### src/rtl/peripheral_ahb3_pkg.sv
// peripheral_ahb3_pkg: AHB3-Lite encoding constants shared by the APB4-to-AHB3 bridge
// No ports; exports HTRANS/HSIZE/HBURST/HRESP/HPROT encodings.
package peripheral_ahb3_pkg;
    localparam logic [1:0] HTRANS_IDLE      = 2'b00;
    localparam logic [1:0] HTRANS_NONSEQ    = 2'b10;
    localparam logic [2:0] HSIZE_BYTE       = 3'b000;
    localparam logic [2:0] HSIZE_HWORD      = 3'b001;
    localparam logic [2:0] HSIZE_WORD       = 3'b010;
    localparam logic [2:0] HBURST_SINGLE    = 3'b000;
    localparam logic       HRESP_ERROR      = 1'b1;
    localparam logic [3:0] HPROT_OPCODE     = 4'b0000;
    localparam logic [3:0] HPROT_DATA       = 4'b0001;
    localparam logic [3:0] HPROT_PRIVILEGED = 4'b0010;
endpackage

### src/rtl/peripheral_apb42ahb3_master_if.sv
// peripheral_apb42ahb3_master_if: APB4 completer side and AHB3-Lite manager side of the bridge
// Modports: slave = the bridge (APB in, AHB address/data out); master = APB requester plus AHB responder.
interface peripheral_apb42ahb3_master_if #(
    parameter int HADDR_SIZE = 32,
    parameter int PADDR_SIZE = 16
);
    logic                  PSEL;
    logic                  PENABLE;
    logic [PADDR_SIZE-1:0] PADDR;
    logic                  PWRITE;
    logic [31:0]           PWDATA;
    logic [3:0]            PSTRB;
    logic [2:0]            PPROT;
    logic [31:0]           PRDATA;
    logic                  PREADY;
    logic                  PSLVERR;
    logic [HADDR_SIZE-1:0] HADDR;
    logic [31:0]           HWDATA;
    logic [31:0]           HRDATA;
    logic                  HWRITE;
    logic [2:0]            HSIZE;
    logic [2:0]            HBURST;
    logic [3:0]            HPROT;
    logic [1:0]            HTRANS;
    logic                  HMASTLOCK;
    logic                  HREADY;
    logic                  HRESP;
    modport slave (
        input  PSEL, PENABLE, PADDR, PWRITE, PWDATA, PSTRB, PPROT, HRDATA, HREADY, HRESP,
        output PRDATA, PREADY, PSLVERR, HADDR, HWDATA, HWRITE, HSIZE, HBURST, HPROT, HTRANS, HMASTLOCK
    );
    modport master (
        output PSEL, PENABLE, PADDR, PWRITE, PWDATA, PSTRB, PPROT, HRDATA, HREADY, HRESP,
        input  PRDATA, PREADY, PSLVERR, HADDR, HWDATA, HWRITE, HSIZE, HBURST, HPROT, HTRANS, HMASTLOCK
    );
endinterface

### src/rtl/peripheral_apb42ahb3_master_strb_decode.sv
// peripheral_apb4_strb_decode: maps an APB write strobe to AHB transfer size and byte lane
// Ports: i_write, i_strb in; o_hsize, o_offset (byte offset in word), o_illegal out.
module peripheral_apb4_strb_decode
    import peripheral_ahb3_pkg::*;
(
    input  logic       i_write,
    input  logic [3:0] i_strb,
    output logic [2:0] o_hsize,
    output logic [1:0] o_offset,
    output logic       o_illegal
);
    // Reads and empty-strobe writes decode as an aligned word; the top skips the bus for the latter.
    always_comb begin
        o_hsize   = HSIZE_WORD;
        o_offset  = 2'd0;
        o_illegal = 1'b0;
        if (i_write) begin
            case (i_strb)
                4'b0000, 4'b1111: o_hsize = HSIZE_WORD;
                4'b0011: o_hsize = HSIZE_HWORD;
                4'b1100: begin o_hsize = HSIZE_HWORD; o_offset = 2'd2; end
                4'b0001: o_hsize = HSIZE_BYTE;
                4'b0010: begin o_hsize = HSIZE_BYTE; o_offset = 2'd1; end
                4'b0100: begin o_hsize = HSIZE_BYTE; o_offset = 2'd2; end
                4'b1000: begin o_hsize = HSIZE_BYTE; o_offset = 2'd3; end
                default: o_illegal = 1'b1;
            endcase
        end
    end
endmodule

### src/rtl/peripheral_apb42ahb3_master.sv
// peripheral_apb42ahb3_master: APB4 completer bridging each APB transfer to one AHB3-Lite single transfer
// Ports: HCLK clock, HRESET sync active-high reset, bus (slave modport: APB in/out, AHB out/in).
module peripheral_apb42ahb3_master
    import peripheral_ahb3_pkg::*;
#(
    parameter int                    HADDR_SIZE = 32,
    parameter int                    PADDR_SIZE = 16,
    parameter logic [HADDR_SIZE-1:0] HADDR_BASE = '0
) (
    input logic                          HCLK,
    input logic                          HRESET,
    peripheral_apb42ahb3_master_if.slave bus
);
    typedef enum logic [1:0] {IDLE, ADDR, DATA, RESP} state_t;
    state_t                r_state;
    logic [1:0]            r_htrans;
    logic [HADDR_SIZE-1:0] r_haddr;
    logic [31:0]           r_hwdata;
    logic                  r_hwrite;
    logic [2:0]            r_hsize;
    logic [3:0]            r_hprot;
    logic                  r_pready;
    logic                  r_pslverr;
    logic [31:0]           r_prdata;
    logic [2:0]            w_hsize;
    logic [1:0]            w_offset;
    logic                  w_illegal;
    logic                  w_start;
    logic                  w_skip;
    logic                  w_herr;
    logic [HADDR_SIZE-1:0] w_haddr;
    logic [3:0]            w_hprot;
    peripheral_apb4_strb_decode u_decode (
        .i_write   (bus.PWRITE),
        .i_strb    (bus.PSTRB),
        .o_hsize   (w_hsize),
        .o_offset  (w_offset),
        .o_illegal (w_illegal)
    );
    assign w_start = bus.PSEL & ~bus.PENABLE;
    assign w_skip  = bus.PWRITE & (bus.PSTRB == 4'b0000);
    assign w_herr  = bus.HRESP == HRESP_ERROR;
    // Lane offset replaces the two low PADDR bits; the sum wraps at the AHB address width.
    assign w_haddr = HADDR_BASE + HADDR_SIZE'({bus.PADDR[PADDR_SIZE-1:2], w_offset});
    assign w_hprot = (bus.PPROT[0] ? HPROT_PRIVILEGED : HPROT_OPCODE) | (bus.PPROT[2] ? HPROT_OPCODE : HPROT_DATA);
    always_ff @(posedge HCLK) begin
        if (HRESET) begin
            r_state   <= IDLE;
            r_htrans  <= HTRANS_IDLE;
            r_haddr   <= '0;
            r_hwdata  <= '0;
            r_hwrite  <= 1'b0;
            r_hsize   <= HSIZE_BYTE;
            r_hprot   <= '0;
            r_pready  <= 1'b0;
            r_pslverr <= 1'b0;
            r_prdata  <= '0;
        end else begin
            case (r_state)
                IDLE: if (w_start) begin
                    if (w_illegal || w_skip) begin
                        r_state   <= RESP;
                        r_pready  <= 1'b1;
                        r_pslverr <= w_illegal;
                        r_prdata  <= '0;
                    end else begin
                        r_state  <= ADDR;
                        r_htrans <= HTRANS_NONSEQ;
                        r_haddr  <= w_haddr;
                        r_hwrite <= bus.PWRITE;
                        r_hsize  <= w_hsize;
                        r_hprot  <= w_hprot;
                        // Loaded early; HWDATA only matters in the data phase that follows.
                        r_hwdata <= bus.PWDATA;
                    end
                end
                ADDR: if (bus.HREADY) begin
                    r_state  <= DATA;
                    r_htrans <= HTRANS_IDLE;
                end
                DATA: if (bus.HREADY) begin
                    r_state   <= RESP;
                    r_pready  <= 1'b1;
                    r_pslverr <= w_herr;
                    r_prdata  <= (r_hwrite || w_herr) ? 32'd0 : bus.HRDATA;
                end
                default: begin
                    r_state   <= IDLE;
                    r_pready  <= 1'b0;
                    r_pslverr <= 1'b0;
                    r_prdata  <= '0;
                end
            endcase
        end
    end
    assign bus.HTRANS    = r_htrans;
    assign bus.HADDR     = r_haddr;
    assign bus.HWDATA    = r_hwdata;
    assign bus.HWRITE    = r_hwrite;
    assign bus.HSIZE     = r_hsize;
    assign bus.HPROT     = r_hprot;
    assign bus.HBURST    = HBURST_SINGLE;
    assign bus.HMASTLOCK = 1'b0;
    assign bus.PREADY    = r_pready;
    assign bus.PSLVERR   = r_pslverr;
    assign bus.PRDATA    = r_prdata;
endmodule

### src/flat_wrapper.sv
// flat-port wrapper written by rule: the top's interface ports become plain ports
module peripheral_apb42ahb3_master_flat import peripheral_ahb3_pkg::*;
#(
    parameter int                    HADDR_SIZE = 32,
    parameter int                    PADDR_SIZE = 16,
    parameter logic [HADDR_SIZE-1:0] HADDR_BASE = '0
)
  (HCLK, HRESET, bus_PSEL, bus_PENABLE, bus_PADDR, bus_PWRITE, bus_PWDATA, bus_PSTRB, bus_PPROT, bus_HRDATA, bus_HREADY, bus_HRESP, bus_PRDATA, bus_PREADY, bus_PSLVERR, bus_HADDR, bus_HWDATA, bus_HWRITE, bus_HSIZE, bus_HBURST, bus_HPROT, bus_HTRANS, bus_HMASTLOCK);
  peripheral_apb42ahb3_master_if #(.HADDR_SIZE(HADDR_SIZE), .PADDR_SIZE(PADDR_SIZE)) bus_i ();
  input logic HCLK;
  input logic HRESET;
  input wire logic [$bits(bus_i.PSEL)-1:0] bus_PSEL;
  input wire logic [$bits(bus_i.PENABLE)-1:0] bus_PENABLE;
  input wire logic [$bits(bus_i.PADDR)-1:0] bus_PADDR;
  input wire logic [$bits(bus_i.PWRITE)-1:0] bus_PWRITE;
  input wire logic [$bits(bus_i.PWDATA)-1:0] bus_PWDATA;
  input wire logic [$bits(bus_i.PSTRB)-1:0] bus_PSTRB;
  input wire logic [$bits(bus_i.PPROT)-1:0] bus_PPROT;
  input wire logic [$bits(bus_i.HRDATA)-1:0] bus_HRDATA;
  input wire logic [$bits(bus_i.HREADY)-1:0] bus_HREADY;
  input wire logic [$bits(bus_i.HRESP)-1:0] bus_HRESP;
  output wire logic [$bits(bus_i.PRDATA)-1:0] bus_PRDATA;
  output wire logic [$bits(bus_i.PREADY)-1:0] bus_PREADY;
  output wire logic [$bits(bus_i.PSLVERR)-1:0] bus_PSLVERR;
  output wire logic [$bits(bus_i.HADDR)-1:0] bus_HADDR;
  output wire logic [$bits(bus_i.HWDATA)-1:0] bus_HWDATA;
  output wire logic [$bits(bus_i.HWRITE)-1:0] bus_HWRITE;
  output wire logic [$bits(bus_i.HSIZE)-1:0] bus_HSIZE;
  output wire logic [$bits(bus_i.HBURST)-1:0] bus_HBURST;
  output wire logic [$bits(bus_i.HPROT)-1:0] bus_HPROT;
  output wire logic [$bits(bus_i.HTRANS)-1:0] bus_HTRANS;
  output wire logic [$bits(bus_i.HMASTLOCK)-1:0] bus_HMASTLOCK;
  assign bus_i.PSEL = bus_PSEL;
  assign bus_i.PENABLE = bus_PENABLE;
  assign bus_i.PADDR = bus_PADDR;
  assign bus_i.PWRITE = bus_PWRITE;
  assign bus_i.PWDATA = bus_PWDATA;
  assign bus_i.PSTRB = bus_PSTRB;
  assign bus_i.PPROT = bus_PPROT;
  assign bus_i.HRDATA = bus_HRDATA;
  assign bus_i.HREADY = bus_HREADY;
  assign bus_i.HRESP = bus_HRESP;
  assign bus_PRDATA = bus_i.PRDATA;
  assign bus_PREADY = bus_i.PREADY;
  assign bus_PSLVERR = bus_i.PSLVERR;
  assign bus_HADDR = bus_i.HADDR;
  assign bus_HWDATA = bus_i.HWDATA;
  assign bus_HWRITE = bus_i.HWRITE;
  assign bus_HSIZE = bus_i.HSIZE;
  assign bus_HBURST = bus_i.HBURST;
  assign bus_HPROT = bus_i.HPROT;
  assign bus_HTRANS = bus_i.HTRANS;
  assign bus_HMASTLOCK = bus_i.HMASTLOCK;
  peripheral_apb42ahb3_master #(.HADDR_SIZE(HADDR_SIZE), .PADDR_SIZE(PADDR_SIZE), .HADDR_BASE(HADDR_BASE)) u_core (.HCLK(HCLK), .HRESET(HRESET), .bus(bus_i));
endmodule
### config.mk
export PLATFORM = asap7
export DESIGN_NAME = peripheral_apb42ahb3_master_flat
export DESIGN_NICKNAME = d
export VERILOG_FILES = /design/src/rtl/peripheral_ahb3_pkg.sv /design/src/rtl/peripheral_apb42ahb3_master_if.sv /design/src/rtl/peripheral_apb42ahb3_master_strb_decode.sv /design/src/rtl/peripheral_apb42ahb3_master.sv /design/src/flat_wrapper.sv
export SDC_FILE = /design/constraint.sdc
export NUM_CORES = 1
export LEC_CHECK = 0
export ABC_CLOCK_PERIOD_IN_PS = 515
export BUFFER_PORTS_ARGS = -buffer_cell BUFx2_ASAP7_75t_R
export CAP_MARGIN = 25
export CELL_PAD_IN_SITES_DETAIL_PLACEMENT = 1
export CELL_PAD_IN_SITES_GLOBAL_PLACEMENT = 1
export CORE_ASPECT_RATIO = 0.75
export CORE_MARGIN = 2
export CORE_UTILIZATION = 39
export CORNER = TC
export CTS_BUF_LIST = BUFx4_ASAP7_75t_R BUFx8_ASAP7_75t_R BUFx16f_ASAP7_75t_R
export DETAILED_ROUTE_END_ITERATION = 10
export PLACE_DENSITY_LB_ADDON = 0.1
export SYNTH_ARGS = -nofsm -noshare
export SYNTH_HDL_FRONTEND = slang
export SYNTH_SLANG_ARGS = --single-unit
### constraint.sdc
# times in ps, capacitances in fF
create_clock -name HCLK -period 515 [get_ports HCLK]
set_input_delay 51.5 -clock HCLK [delete_from_list [all_inputs] [get_ports HCLK]]
set_output_delay 51.5 -clock HCLK [all_outputs]
set_load 1 [all_outputs]
==> metrics <==
Worst path slowest cell=AND5x1; cts hold-fix bufs=0; Die Y=14.92 microns; total grt overflow=0; Worst Path Arrival=446 ps; first-pass GRT wire length=2640 microns; # diodes=0; Syn-to-layout area delta=22.75%; Clock transition at path regs=28 ps; GR Layer Usage M3=12.99%; ys flop type=DFFHQNx1; Post-Synthesis Cells=517; crit-path max FO=37; Peak supply drop=1850 uV; Die Wd=18.57 microns; Clock Skews=4.316 ps; Avg Inst Size Synth=0.1200 sq um; number of DRC markers in iteration 0=116; fraction of layout instances using a drive strength above 1=54.64%; Leak Pwr=0.07664 uW; Final Hold Fails=0; CTS root buffer=BUFx4; post-synth cell types=28; number of global-route vias before repair=4,952; register area share after synthesis=42.29%; DR WL/cell=2.272 microns; Yosys top cell by area=DFFHQNx1; Worst Setup Start Kind=flip-flop; largest family of logic cells by synthesized area=compound AO/OA/AOI/OAI gates; yosys warns=1; GRT M4 Usage=5.699%; status=completed; Crit. End Element=flip-flop; clk buf depth=2; FF/Latch Area=26.24 sq um; RSZ-0062 raised after global routing=no; # Post-CTS Setup Buffers=0; FF-to-FF Start=u_core.r_state[1]; CTS tree=done; M4 wire len=236 microns; period utilization=76.15%; Post-synth top cells=INVx1 (96), DFFHQNx1 (90), OA211x2 (84); Sink Count=90; Adder-Cell Fraction of Synth Area=0%; simple-gate share of the synthesized area=20.02%; Post-Layout Inst Area=76.17 sq um; CTS resizes=0; multi-input logic area=26.99 sq um; nets=768; Post-DP Area=74.17 sq um; CP delay by family, top=simple AND/OR/NAND/NOR gates; maximum clock rate=2.550 GHz; Required @ worst endpoint=568 ps; GP Congestion=0.5347; Setup Viol. Count Final=0; GRT busiest layer=M2; Vias per Instance=6.343; 1st-pass router iterations=3; # port buffers=178; clock buffer count from CTS=9; global-route usage over all layers=7.434%; cell area after synthesis=62.05 sq um; critical setup path kind=reg -> reg; clock latency on the worst-skew pair=65 ps; DR WL M3=708 microns; Hold Crit Start=bus_HREADY; top-count cell post-synth=INVx1; Crit path largest cell delay=134 ps; M2 Track Usage GR=14.41%; clock period minus final worst setup slack=392.2 ps; CTS H-tree depth=3; largest cells by area after synthesis=DFFHQNx1 (42%), OA211x2 (16%), INVx1 (6.8%), OR2x2 (6.6%), BUFx2 (6.3%); setup TNS=0 ps; Fill cells=1,149; Compound-Gate Fraction of Synth Area=22.96%; post-DP HPWL=1289 microns; Max Cap Violations=0; asr flop ratio synth=0%; worst slack, placed=105.2 ps; Crit path buffers/inverters=2; worst-margin pin slew=257.3 ps; Initial Util=40.72%; Cell Pwr Density=6353 nW/um^2; CP startpoint=u_core.r_state[1]; fin. max-slew vios=0; top cell type's share of synthesized area=42.29%; xor and xnor area share after synthesis=0.5169%; Slew headroom=19.58%; DR vias=4,802; # DRC=0; M2 wire length=627 microns; crit path cell chain=INVx1 > BUFx3 > AND5x1 > AND2x2 > OA211x2 > AO21x1; final worst slack=122.8 ps; Yosys reg bits=90; largest net degree at the start of global routing=54; Routed WL=1720 microns; Power Total=483.8 uW; Hold/Removal Path Class=in -> reg; antenna-violating nets left=0; Core ar.=152.4 sq um; die area=277.1 sq um; IO Pins=206; Site Rows=39
[layout by cell type (no fill, tap or decap), types with 2 or more instances in the layout]
cell and count:
BUFx4 10, AND2x2 35, NOR3x1 2, AOI211x1 2, AOI21x1 3, OAI21x1 2
DFFHQNx1 90, OA21x2 3, AO21x1 33, AND4x1 2, INVx1 96, OR3x1 6
OR2x2 47, NAND2x1 5, NOR2x1 34, TIELOx1 24, OA211x2 84, BUFx16f 2
AND3x1 4, INVx2 2, BUFx2 178, BUFx3 5
[final timing paths]
| check | to | cells past startpoint | slack (ps) |
|---|---|---|---|
| hold reg to reg | u_core.bus.PSLVERR | 1 | 58 |
| hold / removal | u_core.r_state[0] | 3 | 13 |
| setup reg to reg | u_core.bus.PRDATA[0] | 6 | 123 |
| setup / recovery | u_core.bus.PRDATA[0] | 6 | 123 |
[worst min-delay path: stages]
cell and delay [ps]:
BUFx2 17, OR3x1 18, AOI21x1 9
[registers in the layout, indices dropped and copies added, names as in the netlist]
name / count
u_core.bus.HWRITE: 1
u_core.bus.PREADY: 1
u_core.bus.HPROT: 2
u_core.bus.PSLVERR: 1
u_core.bus.HADDR: 16
u_core.r_state: 2
u_core.bus.HSIZE: 2
u_core.bus.HWDATA: 32
u_core.bus.HTRANS: 1
u_core.bus.PRDATA: 32
[cells by family (layout without fill, tap and decap cells)]
family / Yosys count / count (layout)
buffers and inverters: 156 / 295
AND/OR/NAND/NOR: 139 / 139
AO/OA/AOI/OAI: 129 / 129
flip-flops: 90 / 90
XOR/XNOR: 2 / 2
other: 1 / 24
[where the power goes]
| group | switching [uW] | internal [uW] | leakage, uW |
|---|---|---|---|
| clock | 75.1 | 64.8 | 0.00260 |
| sequential | 6.73 | 230 | 0.0199 |
| combinational | 58.7 | 48.7 | 0.0541 |
| total | 141 | 343 | 0.0766 |
[per-stage QoR]
stage	utilization, %	hold WS (ps)	instances
CTS	49.98	10.58	757
finish	49.98	13.33	757
floorplan	-	56.38	540
detailed placement	48.67	58.30	741
global placement	48.67	58.64	741
global route	49.98	10.10	757
[layer usage]
layer | vias to the layer above | part of all wire [%]
M5 | 2 | 8.5
M2 | 2439 | 36
M6 | 0 | 0
M3 | 303 | 41
M4 | 127 | 14
M1 | 1931 | -
M7 | - | 0
[cell type report]
class                      instances  share of cell area [%]
tap                               78                   2.986
timing repair buffer             183                   17.61
clock inverter                     4                  0.4403
sequential                        90                   34.46
inverter                          96                   5.513
clock buffer                      12                   2.182
multi-input combinational        270                   35.43
tie                               24                   1.378
No activity file was read; power rests on OpenSTA's default activity.
